Note: the PDK is modified. The flow below ran on ASAP7 with modified .lib files, in which the cells' delays, pin capacitances and power were randomly rescaled. The results are therefore not those of the original ASAP7. The other PDK files (.lef, .gds, wire RC) are unchanged.

## src/rtl/issue_ctrl_pkg.sv

```systemverilog
// Shared types and helpers for the issue scheduler: functional-unit select,
// scheduler states and the register-mask helper used by the scoreboard.
package issue_ctrl_pkg;

    typedef enum logic [1:0] {
        FU_ALU = 2'd0,
        FU_LSU = 2'd1,
        FU_PC  = 2'd2
    } fu_sel;

    typedef enum logic [1:0] {
        S_RUN      = 2'd0,
        S_WAIT_LSU = 2'd1,
        S_WAIT_PC  = 2'd2
    } ictrl_state;

    // One-hot mask of a register; x0 never maps to a bit so it can never be busy.
    function automatic logic [31:0] reg_mask(input logic en, input logic [4:0] addr);
        logic [31:0] mask;
        mask = 32'd0;
        if (en && (addr != 5'd0)) begin
            mask[addr] = 1'b1;
        end else begin
            mask = 32'd0;
        end
        return mask;
    endfunction

endpackage

```

## src/rtl/issue_scoreboard.sv

```systemverilog
// Register busy vector: one set port (issue), one clear port (writeback),
// and lookup ports for both sources and the destination.
module issue_scoreboard
    import issue_ctrl_pkg::*;
(
    input  logic        clk_i,
    input  logic        rst_ni,
    input  logic        set_en_i,
    input  logic [4:0]  set_addr_i,
    input  logic        clr_en_i,
    input  logic [4:0]  clr_addr_i,
    input  logic [4:0]  rs1_addr_i,
    input  logic [4:0]  rs2_addr_i,
    input  logic [4:0]  rd_addr_i,
    output logic        rs1_busy_o,
    output logic        rs2_busy_o,
    output logic        rd_busy_o,
    output logic [31:0] busy_o
);

    logic [31:0] busy_r;
    logic [31:0] busy_nxt_s;

    // Clear first, then set, so a same-cycle set on the same register wins.
    always_comb begin
        busy_nxt_s = (busy_r & ~reg_mask(clr_en_i, clr_addr_i))
                   | reg_mask(set_en_i, set_addr_i);
    end

    // Busy vector register with synchronous reset.
    always_ff @(posedge clk_i) begin
        if (!rst_ni) begin
            busy_r <= 32'd0;
        end else begin
            busy_r <= busy_nxt_s;
        end
    end

    assign rs1_busy_o = busy_r[rs1_addr_i];
    assign rs2_busy_o = busy_r[rs2_addr_i];
    assign rd_busy_o  = busy_r[rd_addr_i];
    assign busy_o     = busy_r;

endmodule

```

## src/rtl/issue_ctrl.sv

```systemverilog
// Issue scheduler: holds a decoded instruction until its registers are free
// and its unit is idle, then emits a one-cycle issue enable.
module issue_ctrl
    import issue_ctrl_pkg::*;
#(
    parameter int unsigned CNT_W = 32
) (
    input  logic             clk_i,
    input  logic             rst_ni,
    input  logic             dec_valid_i,
    output logic             dec_ready_o,
    input  logic [4:0]       rs1_addr_i,
    input  logic [4:0]       rs2_addr_i,
    input  logic             rs1_used_i,
    input  logic             rs2_used_i,
    input  logic [4:0]       rd_addr_i,
    input  logic             rd_wr_i,
    input  fu_sel            unit_i,
    output logic             issue_en_o,
    input  logic             wb_valid_i,
    input  logic [4:0]       wb_addr_i,
    input  logic             lsu_done_i,
    input  logic             pc_done_i,
    output logic [31:0]      busy_o,
    output logic [CNT_W-1:0] issued_cnt_o,
    output logic [CNT_W-1:0] stall_cnt_o
);

    localparam logic [CNT_W-1:0] CNT_ONE  = {{(CNT_W-1){1'b0}}, 1'b1};
    localparam logic [CNT_W-1:0] CNT_ZERO = {CNT_W{1'b0}};

    ictrl_state       state_r;
    ictrl_state       state_nxt_s;
    logic             rs1_busy_s;
    logic             rs2_busy_s;
    logic             rd_busy_s;
    logic             hazard_s;
    logic             ready_s;
    logic             hs_s;
    logic             stall_s;
    logic             issue_en_r;
    logic [CNT_W-1:0] issued_cnt_r;
    logic [CNT_W-1:0] stall_cnt_r;

    issue_scoreboard u_scoreboard (
        .clk_i      (clk_i),
        .rst_ni     (rst_ni),
        .set_en_i   (hs_s & rd_wr_i),
        .set_addr_i (rd_addr_i),
        .clr_en_i   (wb_valid_i),
        .clr_addr_i (wb_addr_i),
        .rs1_addr_i (rs1_addr_i),
        .rs2_addr_i (rs2_addr_i),
        .rd_addr_i  (rd_addr_i),
        .rs1_busy_o (rs1_busy_s),
        .rs2_busy_o (rs2_busy_s),
        .rd_busy_o  (rd_busy_s),
        .busy_o     (busy_o)
    );

    // State register.
    always_ff @(posedge clk_i) begin
        if (!rst_ni) begin
            state_r <= S_RUN;
        end else begin
            state_r <= state_nxt_s;
        end
    end

    // Next state: LSU/PC issues park the scheduler until their done pulse.
    always_comb begin
        state_nxt_s = state_r;
        case (state_r)
            S_RUN: begin
                if (hs_s) begin
                    case (unit_i)
                        FU_LSU:  state_nxt_s = S_WAIT_LSU;
                        FU_PC:   state_nxt_s = S_WAIT_PC;
                        default: state_nxt_s = S_RUN;
                    endcase
                end else begin
                    state_nxt_s = S_RUN;
                end
            end
            S_WAIT_LSU: begin
                if (lsu_done_i) begin
                    state_nxt_s = S_RUN;
                end else begin
                    state_nxt_s = S_WAIT_LSU;
                end
            end
            S_WAIT_PC: begin
                if (pc_done_i) begin
                    state_nxt_s = S_RUN;
                end else begin
                    state_nxt_s = S_WAIT_PC;
                end
            end
            default: state_nxt_s = S_RUN;
        endcase
    end

    // Handshake decode: hazards are checked against the registered scoreboard only.
    always_comb begin
        hazard_s = (rs1_used_i & rs1_busy_s)
                 | (rs2_used_i & rs2_busy_s)
                 | (rd_wr_i & rd_busy_s);
        ready_s  = (state_r == S_RUN) & ~hazard_s;
        hs_s     = dec_valid_i & ready_s;
        stall_s  = dec_valid_i & ~ready_s;
    end

    // Issue enable pulse and wrapping performance counters.
    always_ff @(posedge clk_i) begin
        if (!rst_ni) begin
            issue_en_r   <= 1'b0;
            issued_cnt_r <= CNT_ZERO;
            stall_cnt_r  <= CNT_ZERO;
        end else begin
            issue_en_r <= hs_s;
            if (hs_s) begin
                issued_cnt_r <= issued_cnt_r + CNT_ONE;
            end else begin
                issued_cnt_r <= issued_cnt_r;
            end
            if (stall_s) begin
                stall_cnt_r <= stall_cnt_r + CNT_ONE;
            end else begin
                stall_cnt_r <= stall_cnt_r;
            end
        end
    end

    assign dec_ready_o  = ready_s;
    assign issue_en_o   = issue_en_r;
    assign issued_cnt_o = issued_cnt_r;
    assign stall_cnt_o  = stall_cnt_r;

endmodule

```

## config.mk

```make
export PLATFORM = asap7
export DESIGN_NAME = issue_ctrl
export DESIGN_NICKNAME = d
export VERILOG_FILES = /design/src/rtl/issue_ctrl_pkg.sv /design/src/rtl/issue_scoreboard.sv /design/src/rtl/issue_ctrl.sv
export SDC_FILE = /design/constraint.sdc
export NUM_CORES = 1
export LEC_CHECK = 0
export BUFFER_PORTS_ARGS = -buffer_cell BUFx2_ASAP7_75t_R
export CORE_MARGIN = 1.5
export CORE_UTILIZATION = 50
export CORNER = TC
export CTS_BUF_LIST = BUFx8_ASAP7_75t_R
export DETAILED_ROUTE_END_ITERATION = 10
export PLACE_DENSITY = 0.78
export SLEW_MARGIN = 40
export SYNTH_ARGS = -nofsm -noshare
export SYNTH_HDL_FRONTEND = slang
export SYNTH_HIERARCHICAL = 1
export SYNTH_MINIMUM_KEEP_SIZE = 0
export SYNTH_SLANG_ARGS = --single-unit
export TC_NLDM_LIB_FILES = /design/modified/asap7sc7p5t_AO_RVT_TT_nldm_211120.lib /design/modified/asap7sc7p5t_INVBUF_RVT_TT_nldm_220122.lib /design/modified/asap7sc7p5t_OA_RVT_TT_nldm_211120.lib /design/modified/asap7sc7p5t_SIMPLE_RVT_TT_nldm_211120.lib /design/modified/asap7sc7p5t_SEQ_RVT_TT_nldm_220123.lib
export TNS_END_PERCENT = 5
```

## constraint.sdc

```tcl
# times in ps, capacitances in fF
create_clock -name clk_i -period 1220 [get_ports clk_i]
set_input_delay 122 -clock clk_i [delete_from_list [all_inputs] [get_ports clk_i]]
set_output_delay 122 -clock clk_i [all_outputs]
set_load 2 [all_outputs]
```

## asap7_excerpts/config.mk

```make
# Some lines of asap7/config.mk
# A value set with ?= is a default, which the design's own settings replace.
export DONT_USE_CELLS          = *x1p*_ASAP7* *xp*_ASAP7*
export DONT_USE_CELLS          += SDF* ICG*
export IO_PLACER_H             ?= M4
export IO_PLACER_V             ?= M5
export MIN_ROUTING_LAYER       ?= M2
export MIN_CLK_ROUTING_LAYER   ?= M4
export MAX_ROUTING_LAYER       ?= M7
```

## asap7_excerpts/tech.lef

```lef
# Some lines of asap7/lef/asap7_tech_1x_201209.lef
LAYER M2
  TYPE ROUTING ;
  DIRECTION HORIZONTAL ;
  WIDTH 0.018 ;
  PITCH 0.045 0.036 ;
END M2
LAYER M3
  TYPE ROUTING ;
  DIRECTION VERTICAL ;
  PITCH 0.036 ;
  WIDTH 0.018 ;
END M3
LAYER M4
  TYPE ROUTING ;
  DIRECTION HORIZONTAL ;
  PITCH 0.048 ;
  WIDTH 0.024 ;
END M4
LAYER M5
  TYPE ROUTING ;
  DIRECTION VERTICAL ;
  PITCH 0.048 ;
  WIDTH 0.024 ;
END M5
LAYER M6
  TYPE ROUTING ;
  DIRECTION HORIZONTAL ;
  PITCH 0.064 ;
  WIDTH 0.032 ;
END M6
LAYER M7
  TYPE ROUTING ;
  DIRECTION VERTICAL ;
  PITCH 0.064 ;
  WIDTH 0.032 ;
  TYPE ROUTING ;
  DIRECTION VERTICAL ;
END M7
# Some lines of asap7/lef/asap7sc7p5t_28_R_1x_220121a.lef
SITE asap7sc7p5t
  CLASS CORE ;
  SIZE 0.054 BY 0.270 ;
END asap7sc7p5t
```

## asap7_excerpts/setRC.tcl

```tcl
# Some lines of asap7/setRC.tcl
# kohm/um and fF/um, for estimates until the routed wires are extracted.
set_layer_rc -layer M2 -resistance 4.62311E-02 -capacitance 1.84542E-01
set_layer_rc -layer M3 -resistance 3.63251E-02 -capacitance 1.53955E-01
set_layer_rc -layer M4 -resistance 2.03083E-02 -capacitance 1.89434E-01
set_layer_rc -layer M5 -resistance 1.93005E-02 -capacitance 1.71593E-01
set_layer_rc -layer M6 -resistance 1.18619E-02 -capacitance 1.76146E-01
set_layer_rc -layer M7 -resistance 1.25311E-02 -capacitance 1.47030E-01
set_wire_rc -signal -resistance 3.23151E-02 -capacitance 1.73323E-01
set_wire_rc -clock -resistance 5.13971E-02 -capacitance 1.44549E-01
```

## asap7_excerpts/modified/cells.lib

```liberty
/* Modified .lib (not the original ASAP7 values) */
/* Excerpt of the modified library that the flow read. Cells: for some kinds of gate, the type with
   the most total area after synthesis of run 1. It also covers part of the worst setup path after
   layout of run 1. Some of that path's arcs have their delay table, with only the index points near
   the path's slews and loads. Of an arc's conditions, only those that set its delay on the path are
   kept. Further tables are examples, with their first few index points only. All files have the
   units and conditions of the first. Everything else is left out. */
/* /design/modified/asap7sc7p5t_AO_RVT_TT_nldm_211120.lib (modified) */
library (asap7sc7p5t_AO_RVT_TT_nldm_211120) {
  delay_model : table_lookup;
  capacitive_load_unit (1,ff);
  leakage_power_unit : "1pW";
  time_unit : "1ps";
  voltage_unit : "1V";
  input_threshold_pct_fall : 50;
  input_threshold_pct_rise : 50;
  nom_voltage : 0.7;
  output_threshold_pct_fall : 50;
  output_threshold_pct_rise : 50;
  slew_lower_threshold_pct_fall : 10;
  slew_lower_threshold_pct_rise : 10;
  slew_upper_threshold_pct_fall : 90;
  slew_upper_threshold_pct_rise : 90;
  lu_table_template (delay_template_7x7_x1) {
    variable_1 : input_net_transition;
    variable_2 : total_output_net_capacitance;
  }
  cell (AO21x1_ASAP7_75t_R) {
    area : 0.08748;
    leakage_power () {
      value : 90.9998;
    }
    pin (Y) {
      direction : output;
      function : "(A1 * A2) + (B)";
      max_capacitance : 46.08;
    }
    pin (A1) {
      direction : input;
      capacitance : 0.66167;
      rise_capacitance : 0.66167;
      fall_capacitance : 0.6515;
    }
    pin (A2) {
      direction : input;
      capacitance : 0.678324;
      rise_capacitance : 0.678324;
      fall_capacitance : 0.677836;
    }
    pin (B) {
      direction : input;
      capacitance : 0.679177;
      rise_capacitance : 0.671767;
      fall_capacitance : 0.679177;
    }
  }
  cell (AO22x1_ASAP7_75t_R) {
    area : 0.13122;
    pin (Y) {
      direction : output;
      function : "(A1 * A2) + (B1 * B2)";
      max_capacitance : 46.08;
      timing () {
        related_pin : "B2";
        timing_sense : positive_unate;
        timing_type : combinational;
        when : "(!A1 * A2 * B1)";
        cell_fall (delay_template_7x7_x1) {
          index_1 ("5, 10, 20");
          index_2 ("1.44, 2.88");
          values ( \
            "24.5918, 29.5758", \
            "25.7524, 30.8686", \
            "28.6061, 33.6141" \
          );
        }
      }
    }
    pin (A1) {
      direction : input;
      capacitance : 0.44421;
      rise_capacitance : 0.44421;
      fall_capacitance : 0.443556;
    }
    pin (A2) {
      direction : input;
      capacitance : 0.486205;
      rise_capacitance : 0.481068;
      fall_capacitance : 0.486205;
    }
    pin (B1) {
      direction : input;
      capacitance : 0.472349;
      rise_capacitance : 0.472349;
      fall_capacitance : 0.465991;
    }
    pin (B2) {
      direction : input;
      capacitance : 0.503896;
      rise_capacitance : 0.503896;
      fall_capacitance : 0.503654;
    }
  }
}
/* /design/modified/asap7sc7p5t_INVBUF_RVT_TT_nldm_220122.lib (modified) */
library (asap7sc7p5t_INVBUF_RVT_TT_nldm_211120) {
  lu_table_template (delay_template_7x7_x1) {
    variable_1 : input_net_transition;
    variable_2 : total_output_net_capacitance;
  }
  power_lut_template (power_template_7x7_x1) {
    variable_1 : input_transition_time;
    variable_2 : total_output_net_capacitance;
  }
  cell (BUFx2_ASAP7_75t_R) {
    area : 0.0729;
    leakage_power () {
      value : 65.4845;
    }
    pin (Y) {
      direction : output;
      function : "A";
      max_capacitance : 92.16;
      timing () {
        related_pin : "A";
        timing_sense : positive_unate;
        timing_type : combinational;
        cell_rise (delay_template_7x7_x1) {
          index_1 ("5, 10, 20");
          index_2 ("23.04, 46.08");
          values ( \
            "56.7048, 99.1157", \
            "58.3279, 100.744", \
            "61.3027, 103.719" \
          );
        }
      }
    }
    pin (A) {
      direction : input;
      capacitance : 0.641135;
      rise_capacitance : 0.641135;
      fall_capacitance : 0.641076;
    }
  }
  cell (INVx1_ASAP7_75t_R) {
    area : 0.04374;
    leakage_power () {
      value : 24.0446;
    }
    pin (Y) {
      direction : output;
      function : "!A";
      max_capacitance : 46.08;
      timing () {
        related_pin : "A";
        timing_sense : negative_unate;
        timing_type : combinational;
        cell_rise (delay_template_7x7_x1) {
          index_1 ("40, 80");
          index_2 ("11.52, 23.04");
          values ( \
            "41.2586, 71.1467", \
            "51.4491, 81.1998" \
          );
        }
      }
      internal_power () {
        related_pin : "A";
        rise_power (power_template_7x7_x1) {
          index_1 ("5, 10, 20");
          index_2 ("0.72, 1.44, 2.88");
          values ( \
            "0.104555, 0.107291, 0.109139", \
            "0.0999638, 0.102545, 0.103335", \
            "0.0983539, 0.0999853, 0.103228" \
          );
        }
      }
    }
    pin (A) {
      direction : input;
      capacitance : 0.824504;
      rise_capacitance : 0.824504;
      fall_capacitance : 0.824131;
    }
  }
}
/* /design/modified/asap7sc7p5t_OA_RVT_TT_nldm_211120.lib (modified) */
library (asap7sc7p5t_OA_RVT_TT_nldm_211120) {
  lu_table_template (delay_template_7x7_x1) {
    variable_1 : input_net_transition;
    variable_2 : total_output_net_capacitance;
  }
  cell (OA211x2_ASAP7_75t_R) {
    area : 0.11664;
    leakage_power () {
      value : 64.9629;
    }
    pin (Y) {
      direction : output;
      function : "(A1 * B * C) + (A2 * B * C)";
      max_capacitance : 92.16;
    }
    pin (A1) {
      direction : input;
      capacitance : 0.683329;
      rise_capacitance : 0.676372;
      fall_capacitance : 0.683329;
    }
    pin (A2) {
      direction : input;
      capacitance : 0.723671;
      rise_capacitance : 0.723311;
      fall_capacitance : 0.723671;
    }
    pin (B) {
      direction : input;
      capacitance : 0.551337;
      rise_capacitance : 0.551337;
      fall_capacitance : 0.542569;
    }
    pin (C) {
      direction : input;
      capacitance : 0.566236;
      rise_capacitance : 0.566236;
      fall_capacitance : 0.554198;
    }
  }
  cell (OA21x2_ASAP7_75t_R) {
    area : 0.10206;
    pin (Y) {
      direction : output;
      function : "(A1 * B) + (A2 * B)";
      max_capacitance : 92.16;
      timing () {
        related_pin : "A1";
        timing_sense : positive_unate;
        timing_type : combinational;
        cell_rise (delay_template_7x7_x1) {
          index_1 ("10, 20, 40");
          index_2 ("1.44, 2.88");
          values ( \
            "13.982, 16.2607", \
            "16.0287, 18.2728", \
            "19.4808, 21.7735" \
          );
        }
      }
    }
    pin (A1) {
      direction : input;
      capacitance : 0.776558;
      rise_capacitance : 0.766003;
      fall_capacitance : 0.776558;
    }
    pin (A2) {
      direction : input;
      capacitance : 0.818847;
      rise_capacitance : 0.817494;
      fall_capacitance : 0.818847;
    }
    pin (B) {
      direction : input;
      capacitance : 0.801716;
      rise_capacitance : 0.801716;
      fall_capacitance : 0.791155;
    }
  }
}
/* /design/modified/asap7sc7p5t_SIMPLE_RVT_TT_nldm_211120.lib (modified) */
library (asap7sc7p5t_SIMPLE_RVT_TT_nldm_211120) {
  lu_table_template (delay_template_7x7_x1) {
    variable_1 : input_net_transition;
    variable_2 : total_output_net_capacitance;
  }
  power_lut_template (power_template_7x7_x1) {
    variable_1 : input_transition_time;
    variable_2 : total_output_net_capacitance;
  }
  cell (AND2x2_ASAP7_75t_R) {
    area : 0.08748;
    leakage_power () {
      value : 83.8802;
    }
    pin (Y) {
      direction : output;
      function : "(A * B)";
      max_capacitance : 92.16;
      internal_power () {
        related_pin : "B";
        rise_power (power_template_7x7_x1) {
          index_1 ("5, 10");
          index_2 ("1.44, 2.88");
          values ( \
            "0.178599, 0.186684", \
            "0.175149, 0.183146" \
          );
        }
      }
    }
    pin (A) {
      direction : input;
      capacitance : 0.45916;
      rise_capacitance : 0.45916;
      fall_capacitance : 0.446598;
    }
    pin (B) {
      direction : input;
      capacitance : 0.500006;
      rise_capacitance : 0.499724;
      fall_capacitance : 0.500006;
    }
  }
  cell (AND4x1_ASAP7_75t_R) {
    area : 0.10206;
    pin (Y) {
      direction : output;
      function : "(A * B * C * D)";
      max_capacitance : 46.08;
      timing () {
        related_pin : "D";
        timing_sense : positive_unate;
        timing_type : combinational;
        cell_rise (delay_template_7x7_x1) {
          index_1 ("20, 40, 80");
          index_2 ("0.72, 1.44, 2.88");
          values ( \
            "34.9404, 39.4674, 47.0715", \
            "37.7753, 42.3621, 49.9929", \
            "42.0364, 46.7108, 54.5175" \
          );
        }
      }
    }
    pin (A) {
      direction : input;
      capacitance : 0.564889;
      rise_capacitance : 0.56379;
      fall_capacitance : 0.564889;
    }
    pin (B) {
      direction : input;
      capacitance : 0.524895;
      rise_capacitance : 0.524895;
      fall_capacitance : 0.514111;
    }
    pin (C) {
      direction : input;
      capacitance : 0.521839;
      rise_capacitance : 0.521839;
      fall_capacitance : 0.509285;
    }
    pin (D) {
      direction : input;
      capacitance : 0.53939;
      rise_capacitance : 0.53939;
      fall_capacitance : 0.527062;
    }
  }
  cell (NAND2x1_ASAP7_75t_R) {
    area : 0.08748;
    leakage_power () {
      value : 36.4942;
    }
    pin (Y) {
      direction : output;
      function : "(!A) + (!B)";
      max_capacitance : 46.08;
      timing () {
        related_pin : "A";
        timing_sense : negative_unate;
        timing_type : combinational;
        cell_rise (delay_template_7x7_x1) {
          index_1 ("5, 10, 20");
          index_2 ("0.72, 1.44, 2.88");
          values ( \
            "10.2733, 13.2079, 18.9316", \
            "11.9716, 15.0025, 20.707", \
            "15.5932, 18.567, 24.3422" \
          );
        }
      }
    }
    pin (A) {
      direction : input;
      capacitance : 1.42586;
      rise_capacitance : 1.42586;
      fall_capacitance : 1.37372;
    }
    pin (B) {
      direction : input;
      capacitance : 1.42608;
      rise_capacitance : 1.42393;
      fall_capacitance : 1.42608;
    }
  }
  cell (NOR2x1_ASAP7_75t_R) {
    area : 0.08748;
    leakage_power () {
      value : 56.6233;
    }
    pin (Y) {
      direction : output;
      function : "(!A * !B)";
      max_capacitance : 46.08;
      timing () {
        related_pin : "B";
        timing_sense : negative_unate;
        timing_type : combinational;
        cell_fall (delay_template_7x7_x1) {
          index_1 ("80, 160");
          index_2 ("0.72, 1.44");
          values ( \
            "21.8035, 28.0373", \
            "29.1332, 37.6395" \
          );
        }
      }
    }
    pin (A) {
      direction : input;
      capacitance : 1.07146;
      rise_capacitance : 1.03121;
      fall_capacitance : 1.07146;
    }
    pin (B) {
      direction : input;
      capacitance : 1.08838;
      rise_capacitance : 1.08838;
      fall_capacitance : 1.08574;
    }
  }
  cell (OR3x1_ASAP7_75t_R) {
    area : 0.08748;
    leakage_power () {
      value : 42.4782;
    }
    pin (Y) {
      direction : output;
      function : "(A) + (B) + (C)";
      max_capacitance : 46.08;
    }
    pin (A) {
      direction : input;
      capacitance : 0.727556;
      rise_capacitance : 0.727556;
      fall_capacitance : 0.724977;
    }
    pin (B) {
      direction : input;
      capacitance : 0.680266;
      rise_capacitance : 0.666344;
      fall_capacitance : 0.680266;
    }
    pin (C) {
      direction : input;
      capacitance : 0.680618;
      rise_capacitance : 0.665397;
      fall_capacitance : 0.680618;
    }
  }
  cell (OR4x1_ASAP7_75t_R) {
    area : 0.10206;
    pin (Y) {
      direction : output;
      function : "(A) + (B) + (C) + (D)";
      max_capacitance : 46.08;
      timing () {
        related_pin : "C";
        timing_sense : positive_unate;
        timing_type : combinational;
        cell_fall (delay_template_7x7_x1) {
          index_1 ("10, 20");
          index_2 ("0.72, 1.44");
          values ( \
            "35.171, 39.0382", \
            "37.0915, 40.9731" \
          );
        }
      }
    }
    pin (A) {
      direction : input;
      capacitance : 0.733295;
      rise_capacitance : 0.733295;
      fall_capacitance : 0.728773;
    }
    pin (B) {
      direction : input;
      capacitance : 0.678782;
      rise_capacitance : 0.665521;
      fall_capacitance : 0.678782;
    }
    pin (C) {
      direction : input;
      capacitance : 0.673766;
      rise_capacitance : 0.660546;
      fall_capacitance : 0.673766;
    }
    pin (D) {
      direction : input;
      capacitance : 0.697695;
      rise_capacitance : 0.682394;
      fall_capacitance : 0.697695;
    }
  }
  cell (TIELOx1_ASAP7_75t_R) {
    area : 0.04374;
    leakage_power () {
      value : 1.05958;
    }
    pin (L) {
      direction : output;
      function : "0";
    }
  }
  cell (XNOR2x2_ASAP7_75t_R) {
    area : 0.16038;
    leakage_power () {
      value : 151.384;
    }
    pin (Y) {
      direction : output;
      function : "(A * B) + (!A * !B)";
      max_capacitance : 92.16;
      timing () {
        related_pin : "A";
        timing_sense : positive_unate;
        timing_type : combinational;
        when : "B";
        cell_rise (delay_template_7x7_x1) {
          index_1 ("5, 10, 20");
          index_2 ("1.44, 2.88, 5.76");
          values ( \
            "23.9082, 27.943, 34.8722", \
            "25.1688, 29.2031, 36.1336", \
            "27.6232, 31.6442, 38.5489" \
          );
        }
      }
    }
    pin (A) {
      direction : input;
      capacitance : 0.943475;
      rise_capacitance : 0.939341;
      fall_capacitance : 0.943475;
    }
    pin (B) {
      direction : input;
      capacitance : 0.912138;
      rise_capacitance : 0.912138;
      fall_capacitance : 0.810697;
    }
  }
}
/* /design/modified/asap7sc7p5t_SEQ_RVT_TT_nldm_220123.lib (modified) */
library (asap7sc7p5t_SEQ_RVT_TT_nldm_220123) {
  lu_table_template (delay_template_7x7) {
    variable_1 : input_net_transition;
    variable_2 : total_output_net_capacitance;
  }
  power_lut_template (passive_power_template_7x1) {
    variable_1 : input_transition_time;
  }
  cell (DFFHQNx1_ASAP7_75t_R) {
    area : 0.2916;
    leakage_power () {
      value : 170.005;
    }
    pin (QN) {
      direction : output;
      function : "IQN";
      max_capacitance : 46.08;
      timing () {
        related_pin : "CLK";
        timing_sense : non_unate;
        timing_type : rising_edge;
        cell_rise (delay_template_7x7) {
          index_1 ("5, 10");
          index_2 ("0.72, 1.44, 2.88");
          values ( \
            "34.2265, 37.7837, 43.5773", \
            "35.4862, 39.0475, 44.8423" \
          );
        }
      }
    }
    pin (CLK) {
      direction : input;
      capacitance : 0.531704;
      rise_capacitance : 0.531403;
      fall_capacitance : 0.531704;
      internal_power () {
        when : "(!D * !QN)";
        fall_power (passive_power_template_7x1) {
          index_1 ("5, 10");
          values ( \
            "0.585314, 0.581813" \
          );
        }
      }
    }
    pin (D) {
      direction : input;
      capacitance : 0.625881;
      rise_capacitance : 0.625881;
      fall_capacitance : 0.622391;
    }
    ff (IQN,IQNN) {
      clocked_on : "CLK";
      next_state : "!D";
    }
  }
}
```

Results with the modified .lib:
; ---- Yosys cells after proc, flatten, opt, wreduce, memory -nomap -nowiden
; Cells that the tools add are included.
[totals]
regBits = 99
latch_bits = 0
ramBits = 0
mem_bits_ro = 0
inputBits = 31
out_inout_bits = 98
elab_cells = 55
mem_count = 0
[op_classes]
add_sub_neg = 2
multipliers = 0
div_mod_pow = 0
n_lt_le_gt_ge = 6
eq_ne = 4
n_shift = 0
muxes = 17
n_bitwise = 14
n_reduce_logical = 7
[op_table]
columns = op, n
row1 = 32-bit by 1-bit adder with 32-bit output (second input constant), 2
row2 = 32-bit two-way mux, 2
row3 = 32-bit bitwise AND, 1
row4 = 32-bit inverter, 1
row5 = 32-bit OR, 1
row6 = 5-bit by 6-bit less-than comparator with 1-bit output (second input constant), 4
row7 = 1-bit binary-select mux with 5-bit select, 3
row8 = 1-bit demux with 5-bit select, 2
row9 = 5-bit by 1-bit >= comparator with 1-bit output (second input constant), 2
row10 = 5-bit nonzero test, 2
row11 = 1-bit bitwise AND, 7
row12 = 1-bit two-way mux, 6
row13 = 2-bit case mux with 3 select lines, 1
row14 = 2-bit by 1-bit == test with 1-bit output (second input constant), 2
row15 = 2-bit == test (second input constant), 2
row16 = 1-bit logical AND, 4
row17 = 2-bit two-way mux, 2
row18 = 2-bit case mux with 2 select lines, 1
row19 = 2-bit zero test, 1
row20 = 1-bit inverter, 2
row21 = 1-bit OR, 2

; ---- Logic depth before layout (Yosys ltp)
; Gate-level depths: netlist of run 1.
[depth]
word_depth = 12
depth_mapped = 15
depth_no_buf = 12

; ---- Modules after synthesis
; Netlist of run 1, hierarchy kept.
[by_module_without_submodules]
columns = mod, n_inst, cells_each, area_each_um2, seq_area_each_um2
row1 = issue_ctrl, 1, 416, 51.497, 19.537
row2 = issue_scoreboard, 1, 363, 38.768, 9.040

; ---- Worst setup path after synthesis of run 1
; No wires, ideal clock.
[synth_path]
path_type = input to register
startpoint = input port rs2_addr_i[1]
endpoint = register u_scoreboard.busy_r[1] (netlist: u_scoreboard/busy_o[1])
setup_ps = 13.8
t_arrival_ps = 559.8
required_time_ps = 1206.2
setup_slack_ps = 646.5
cell_stages = 15
path_buffers = 3
path_cell_list = BUFx6f > BUFx12f > NOR2x1 > AO21x1 > AO222x2 > OR4x1 > AND4x2 > AO22x1 > OR3x1 > INVx1 > BUFx2 > AND3x1 > AND3x1 > AO22x1 > AND2x2
[synth_between]
elab_chain_len = 12
[synth_lines]
columns = item, line_no
row1 = from (decl), issue_ctrl.sv:13  ; input logic [4:0] rs2_addr_i,
row2 = 1-bit binary-select mux with 5-bit select, issue_scoreboard.sv:40  ; assign rs2_busy_o = busy_r[rs2_addr_i];
row3 = 1-bit two-way mux (implied by the code), issue_scoreboard.sv:40
row4 = net rs2_busy_s, issue_ctrl.sv:35  ; logic rs2_busy_s;
row5 = 1-bit bitwise AND, issue_ctrl.sv:106  ; | (rs2_used_i & rs2_busy_s)
row6 = 1-bit OR, issue_ctrl.sv:106
row7 = 1-bit OR, issue_ctrl.sv:107  ; | (rd_wr_i & rd_busy_s);
row8 = 1-bit inverter, issue_ctrl.sv:108  ; ready_s = (state_r == S_RUN) & ~hazard_s;
row9 = 1-bit bitwise AND, issue_ctrl.sv:108
row10 = net dec_ready_o, issue_ctrl.sv:11  ; output logic dec_ready_o,
row11 = 1-bit bitwise AND, issue_ctrl.sv:109  ; hs_s = dec_valid_i & ready_s;
row12 = 1-bit bitwise AND, issue_ctrl.sv:48  ; .set_en_i (hs_s & rd_wr_i),
row13 = 1-bit logical AND, issue_ctrl_pkg.sv:21  ; if (en && (addr != 5'd0)) begin
row14 = 32-bit two-way mux, issue_ctrl_pkg.sv:21
row15 = 32-bit OR, issue_scoreboard.sv:27  ; | reg_mask(set_en_i, set_addr_i);
row16 = to (signal assigned), issue_scoreboard.sv:35  ; busy_r <= busy_nxt_s;
row17 = to (decl), issue_scoreboard.sv:21  ; logic [31:0] busy_r;
; The timed path passes the listed nets, and every way through them passes these cells. The select of a mux whose other input is x is not followed.
; A chain may end at the register's enable or synchronous reset.

; ---- Worst setup path after layout of run 1
[layout_path]
startpoint = input port rd_addr_i[1]
endpoint = register u_scoreboard.busy_r[25] (netlist: u_scoreboard/busy_o[25])
[layout_between]
elab_chain_len = 11
word_cells_on_any_way = 17
cone_classes = order compare: 2 / mux: 5 / bitwise: 7 / reduce/logical: 3
[layout_lines]
columns = item, line_no
row1 = from (decl), issue_ctrl.sv:16  ; input logic [4:0] rd_addr_i,
row2 = 1-bit binary-select mux with 5-bit select, issue_scoreboard.sv:41  ; assign rd_busy_o = busy_r[rd_addr_i];
row3 = 1-bit two-way mux (implied by the code), issue_scoreboard.sv:41
row4 = net rd_busy_s, issue_ctrl.sv:36  ; logic rd_busy_s;
row5 = 1-bit bitwise AND, issue_ctrl.sv:107
row6 = 1-bit OR, issue_ctrl.sv:107
row7 = 1-bit inverter, issue_ctrl.sv:108
row8 = 1-bit bitwise AND, issue_ctrl.sv:108
row9 = 1-bit bitwise AND, issue_ctrl.sv:109
row10 = 1-bit bitwise AND, issue_ctrl.sv:48
row11 = 1-bit logical AND, issue_ctrl_pkg.sv:21
row12 = 32-bit two-way mux, issue_ctrl_pkg.sv:21
row13 = 32-bit OR, issue_scoreboard.sv:27
; The timed path passes the listed nets, and every way through them passes these cells. The select of a mux whose other input is x is not followed.

; ---- Cells and area after synthesis of run 1, for the excerpt's cell types
[synth_cells_by_type]
columns = cell, n, area_um2
row1 = DFFHQNx1, 98, 28.577
row2 = AND2x2, 68, 5.949
row3 = INVx1, 125, 5.468
row4 = XNOR2x2, 28, 4.491
row5 = OR3x1, 50, 4.374
row6 = OR4x1, 41, 4.184
row7 = NOR2x1, 42, 3.674
row8 = AO21x1, 37, 3.237
row9 = NAND2x1, 34, 2.974
row10 = OA211x2, 24, 2.799
row11 = BUFx2, 30, 2.187
row12 = OA21x2, 19, 1.939
row13 = AND4x1, 14, 1.429
row14 = AO22x1, 5, 0.656
row15 = TIELOx1, 1, 0.044
row16 = other types (18), 163, 18.283
row17 = all cells, 779, 90.265

; ---- Worst setup path after layout of run 1, arc by arc
; Extracted parasitics: loads include the wires, and delays are computed at the effective capacitance, not at the whole load.
[layout_launch]
path_type = input to register
port_arrival_ps = 122.0
[layout_path_arcs]
columns = cell, arc, edge_in_out, wire_delay_in_ps, input_transition_ps, load_cap_fF, arc_delay_ps, out_arrival_ps
row1 = BUFx2, A -> Y, rise -> rise, 0.1, 0.2, 32.44, 66.7, 188.8
row2 = NOR2x1, B -> Y, rise -> fall, 10.3, 150.8, 0.72, 28.3, 227.4
row3 = AO21x1, B -> Y, fall -> fall, 0.1, 31.9, 0.75, 24.6, 252.0
row4 = AO222x2, A2 -> Y, fall -> fall, 0.1, 11.5, 0.87, 39.1, 291.2
row5 = OR4x1, C -> Y, fall -> fall, 0.1, 12.1, 0.61, 35.0, 326.3
row6 = AND4x1, D -> Y, fall -> fall, 0.0, 12.3, 0.74, 20.3, 346.6
row7 = AO22x1, B2 -> Y, fall -> fall, 0.1, 9.5, 2.21, 28.2, 375.0
row8 = OR3x1, C -> Y, fall -> fall, 0.2, 19.4, 5.83, 47.9, 423.0
row9 = INVx1, A -> Y, fall -> rise, 1.4, 45.5, 14.66, 49.7, 474.1
row10 = AND3x1, C -> Y, rise -> rise, 1.9, 92.5, 11.59, 85.7, 561.7
row11 = AND3x1, C -> Y, rise -> rise, 3.5, 123.0, 5.75, 64.6, 629.8
row12 = AND4x1, D -> Y, rise -> rise, 0.8, 63.7, 0.79, 40.7, 671.3
row13 = OA21x2, A1 -> Y, rise -> rise, 0.0, 17.0, 0.67, 14.2, 685.6
[layout_path_end]
t_arrival_ps = 685.6
required_time_ps = 1264.1
setup_slack_ps = 578.5

Results with the modified .lib:
==> results of run 1 <==
-- metrics by stage --
stage | total power [mW] | std cells
finish | 0.1889 | 982
global route | 0.1935 | 982
CTS | 0.1892 | 982
detailed placement | 0.1242 | 966
global placement | 0.1236 | 964
floorplan | 0.1196 | 779
-- synthesized netlist by cell type (all sizes together) --
master,number,share of area
XNOR2,32,0.058
OR4,41,0.046
AND5,5,0.0065
AO32,11,0.014
AND3,38,0.037
AO21,37,0.036
OA21,19,0.021
NAND2,34,0.033
NOR2,42,0.041
OR3,50,0.048
AO22,5,0.0073
TIELO,1,0.00048
OR5,19,0.025
BUF,41,0.038
OA211,24,0.031
AND2,69,0.068
OAI21,23,0.030
DFFHQN,98,0.32
INV,125,0.061
AOI21,23,0.030
AO222,9,0.017
NOR3,1,0.0018
AND4,15,0.017
OR2,17,0.016
-- how the worst max path moves through the flow --
stage	slack [ps]	from	cells after the start	endpoint
floorplan	646	rs2_addr_i[1]	15	u_scoreboard/busy_o[1]
global placement	542	rd_addr_i[1]	13	u_scoreboard/busy_o[1]
detailed placement	535	rd_addr_i[1]	13	u_scoreboard/busy_o[1]
CTS	591	rd_addr_i[1]	10	dec_ready_o
global route	565	rd_addr_i[1]	13	u_scoreboard/busy_o[21]
finish	579	rd_addr_i[1]	13	u_scoreboard/busy_o[25]
-- registers in the layout, indices dropped and copies added, names as in the netlist --
name	count
u_scoreboard/busy_o	31
issued_cnt_o	32
stall_cnt_o	32
issue_en_o	1
state_r	2
-- area by class of cell --
class	count	area [sq um]	area share
sequential	98	28.58	0.2784
tap	98	2.858	0.02784
tie	1	0.04374	0.0004261
clock buffer	9	1.575	0.01534
timing repair buffer	130	9.929	0.09672
multi-input combinational	514	52.71	0.5134
clock inverter	7	1.502	0.01463
inverter	125	5.468	0.05326
-- worst max-delay path: stages --
cell     delay, ps
BUFx2           67
NOR2x1          28
AO21x1          25
AO222x2         39
OR4x1           35
AND4x1          20
AO22x1          28
OR3x1           48
INVx1           50
AND3x1          86
AND3x1          65
AND4x1          41
OA21x2          14
-- power groups by stage --
| stage | Combinational, mW | Sequential, mW | Clock (mW) |
|---|---|---|---|
| 2_1_floorplan | 0.0172 | 0.102 | 0 |
| 3_5_place_dp | 0.0217 | 0.103 | 0 |
| 5_1_grt | 0.0228 | 0.0985 | 0.0722 |
| 4_1_cts | 0.0217 | 0.0987 | 0.0688 |
| 6_report | 0.0219 | 0.0986 | 0.0685 |
| 3_3_place_gp | 0.0210 | 0.103 | 0 |
-- routing by layer --
layer	share of wire	vias up
M1	-	2870
M4	0.12	95
M5	0.043	0
M2	0.38	3894
M7	0	-
M6	0	0
M3	0.46	553
-- cells by family (layout without fill, tap and decap cells) --
kind of cell              after synthesis  count (layout)  synth area share
and+or+nand+nor                       331             331            0.3397
buffers and inverters                 166             271           0.09901
AOI/OAI and AO/OA                     151             151            0.1867
DFF                                    98              98            0.3166
other                                   1               1         0.0004846
xor gates and xnor gates               32              32           0.05750
==> metrics.txt, run 1 <==
wl on M2=801 um; via/cell ratio=7.548; # hold bufs at CTS=0; Die W=16.44 um; Reg power frac=0.522; Vias=7412; Cell Area, Synth=90.27 sq um; RSZ-0062 raised after global routing=no; core box area=177.2 sq um; Reg2Reg Setup Slack=664 ps; worst hold slack=49.05 ps; R2R Path End=u_scoreboard/busy_o[25]; Arr. time, crit path=686 ps; root buffer cell=BUFx8; Achievable Freq=1559 MHz; Post-Route WL=2095 um; syn_area_per_cell=0.1159 sq um; GR Util M2=0.2214; max cap viols=0; Final Max Tran Viols=0; Initial DRC Count=118; Rows=49; status=finished clean; critical-path maximum fanout=32; I/O pin cnt=129; PostCTS Resize Cnt=0; Reg clk slew, reported paths=21 ps; GR Util All Layers=0.09275; Routed Antenna Nets=0; required time worst endpoint=1264 ps; most common cell after layout, fill and taps aside=BUFx2; Comb pwr share=0.116; H-tree level count=3; Max rail drop VDD=0.7032 mV; crit share post-route=0.5258; most frequent cells in the layout=BUFx2, INVx1, DFFHQNx1, AND2x2, OR3x1; Reg2Reg Depth=12; Setup WS pre-CTS=534.9 ps; PortBufs=127; # clock sinks=98; setup TNS=0 ps; Psw=0.05988 mW; area post-placement=99.58 sq um; final instance area=102.7 sq um; M3 Use GR=0.1734; sequential area share after synthesis=0.3166; grt peak-use layer=M2; M4 GRT Util=0.03074; FF+latch count, synth=98; Hold Path End=stall_cnt_o[31]; Hold/Removal Path Class=flip-flop to flip-flop; Hold Crit Depth=3; DRT Pass-1 Iters=4; Skew-Pair Late Insertion Delay=55 ps; die area=270.1 sq um; nets@finish=910; Routability Congestion=0.5837; Power Dens Cells=1840 nW/um^2; Hold Vio Cnt, Final=0; minimum clock period=641.5 ps; Relative slew margins=0.4884; Int Power=0.1290 mW; syn_nets=810; M4 routed WL=244 um; min setup slack post-route=578.5 ps; CTS tree=done; final core utilization=0.5794; diode count=0; yosys warns=33; Fill cells=973; final setup fails=0; Setup Skew=4.275 ps; reg2reg start=u_scoreboard/busy_o[24]; Worst Setup Start Kind=primary input; M3 wire length=958 um; Worst Max-Slew Pin Slew=163.7 ps; Congestion Overflow GR=0; Setup Crit Path Kind=primary input to flip-flop; Area Overhead vs Synth=13.73%; DRC Markers=0; Worst Hold Launch=stall_cnt_o[31]; clock power share=0.362; HPWL Detailed=1622 um; cts bufs inserted=9; Avg WL per Cell=2.133 um; share of layout cells above drive strength 1=0.3575; Gate Count Post-Synth=779; Pleak=58.50 nW; Starting Density=0.5095; pin count of the biggest net entering global routing=40; post-CTS setup buffers=0; Die Span Y=16.44 um; Sw Ratio=0.3170; CP Capture Type=flip-flop; Yosys cell types=33; first-pass GRT wire length=3230 um; vias in the first global route=6520; Longest Clk Path Bufs=2
No activity file was read; power rests on OpenSTA's default activity.
==> run 2, diff against run 1 <==
--- a/config.mk
+++ b/config.mk
@@ -11,7 +11,7 @@
 export CORNER = TC
 export CTS_BUF_LIST = BUFx8_ASAP7_75t_R
 export DETAILED_ROUTE_END_ITERATION = 10
-export PLACE_DENSITY = 0.78
+export PLACE_DENSITY = 0.81
 export SLEW_MARGIN = 40
 export SYNTH_ARGS = -nofsm -noshare
 export SYNTH_HDL_FRONTEND = slang
==> constraint.sdc (replaced) <==
# times in ps, capacitances in fF
create_clock -name clk_i -period 520 [get_ports clk_i]
set_input_delay 52 -clock clk_i [delete_from_list [all_inputs] [get_ports clk_i]]
set_output_delay 52 -clock clk_i [all_outputs]
set_load 2 [all_outputs]
Results with the modified .lib:
==> metrics.txt, run 2 (synthesized netlist as in run 1, its figures left out) <==
reg2reg start=u_scoreboard/busy_o[20]; status=finished clean; setup TNS=0 ps; max cap viols=0; Achievable Freq=2223 MHz; PostCTS Resize Cnt=0; PortBufs=127; # hold bufs at CTS=0; Post-Route WL=2122 um; Fill cells=999; final setup fails=0; vias in the first global route=6514; slowest CP cell=OR4x1; root buffer cell=BUFx8; required time worst endpoint=571 ps; Pleak=58.90 nW; DRT Pass-1 Iters=4; I/O pin cnt=129; Vias=7477; H-tree level count=3; Power Dens Cells=4269 nW/um^2; Rows=49; Final Max Tran Viols=0; Relative slew margins=0.5663; Setup Crit Path Kind=flip-flop to flip-flop; Hold/Removal Path Class=primary input to flip-flop; Hold Vio Cnt, Final=0; DRC Markers=0; wl on M2=814 um; Die W=16.44 um; Worst Hold Launch=lsu_done_i; pin count of the biggest net entering global routing=58; placed cell count=972; Critical Path Source=u_scoreboard/busy_o[20]; Multi-input gate area=52.71 sq um; Avg WL per Cell=2.146 um; M3 wire length=972 um; Initial DRC Count=196; Longest Clk Path Bufs=2; Die Span Y=16.44 um; CP peak stage delay=71 ps; diode count=0; via/cell ratio=7.560; CP bufs+invs=2; critical-path maximum fanout=17; crit share post-route=0.8651; Top Family by Delay on Critical Path=simple AND/OR/NAND/NOR gates; minimum clock period=449.8 ps; die area=270.1 sq um; Area Overhead vs Synth=13.47%; Starting Density=0.5095; Cell Chain, Critical Path=NOR2x1, AO21x1, AO222x2, OR4x1, AND4x1, AO22x1, OR3x1, INVx1, BUFx3, OR4x1, NOR3x1, OA21x2; most used cell, CP=OR4x1; most frequent cells in the layout=BUFx2, INVx1, DFFHQNx1, AND2x2, OR3x1; Worst Max-Slew Pin Slew=138.8 ps; HPWL Detailed=1640 um; Setup Skew=4.052 ps; cts bufs inserted=9; final core utilization=0.5781; CTS tree=done; CP Capture Type=flip-flop; share of layout cells above drive strength 1=0.3625; Finished Layout Cells=989; Worst Setup Start Kind=flip-flop; core box area=177.2 sq um; first-pass GRT wire length=3265 um; nets@finish=918; RSZ-0062 raised after global routing=no; most common cell after layout, fill and taps aside=BUFx2; Reg clk slew, reported paths=20 ps; Arr. time, crit path=501 ps; Max rail drop VDD=1.649 mV; Routability Congestion=0.5877; Routed Antenna Nets=0; post-CTS setup buffers=0; register area=28.58 sq um; Congestion Overflow GR=0; # clock sinks=98; Skew-Pair Late Insertion Delay=55 ps; GR Util All Layers=0.09411; Power Total=0.4372 mW; M4 routed WL=253 um
## run 2: changes by cell type in the layout (fill, tap and decap cells not counted), moves of 2 or more
| cell | delta |
|---|---|
| BUFx3 | +5 |
| BUFx6f | +4 |
| CKINVDCx5p33 | -3 |
| INVx6 | +2 |
## run 2: stage by stage
stage | instance area, sq um | hold slack [ps] | worst slack (ps)
floorplan | 90.26 | 50.76 | 16.49
CTS | 102.1 | 21.93 | 72.20
finish | 102.4 | 22.95 | 70.17
detailed placement | 99.87 | 48.71 | 29.05
global route | 102.4 | 20.72 | 50.64
global placement | 99.87 | 47.52 | 32.01
## run 2: worst min-delay path, stage by stage
cell	delay, ps
BUFx2	13
NOR2x1	8
OA21x2	14
## run 2: final cells by class
| cell class | count | share of cell area |
|---|---|---|
| clock inverter | 5 | 0.004413 |
| tap | 98 | 0.02790 |
| timing repair buffer | 138 | 0.1032 |
| clock buffer | 10 | 0.01708 |
| sequential | 98 | 0.2790 |
| tie | 1 | 0.0004270 |
| multi-input combinational | 514 | 0.5146 |
| inverter | 125 | 0.05338 |
## run 2: per-layer routing
| layer | vias up | GRT usage | share of wire |
|---|---|---|---|
| M2 | 3944 | 0.2263 | 0.38 |
| M3 | 559 | 0.1774 | 0.46 |
| M5 | 0 | 0.02528 | 0.038 |
| M6 | 0 | 0 | 0 |
| M7 | - | 0 | 0 |
| M1 | 2885 | - | - |
| M4 | 89 | 0.03016 | 0.12 |
## run 2: worst paths after layout
path                                        end  slack [ps]  cells after the start
worst max-delay path            stall_cnt_o[27]          70                     12
worst min-delay path                 state_r[0]          23                      3
worst max register to register  stall_cnt_o[27]          70                     12
worst min register to register  stall_cnt_o[31]          49                      3
## run 2: power breakdown
group	switching, mW	internal (mW)	leakage [nW]
registers	0.00227	0.229	15.9
logic	0.0360	0.0172	41.6
clock network	0.0921	0.0604	1.40
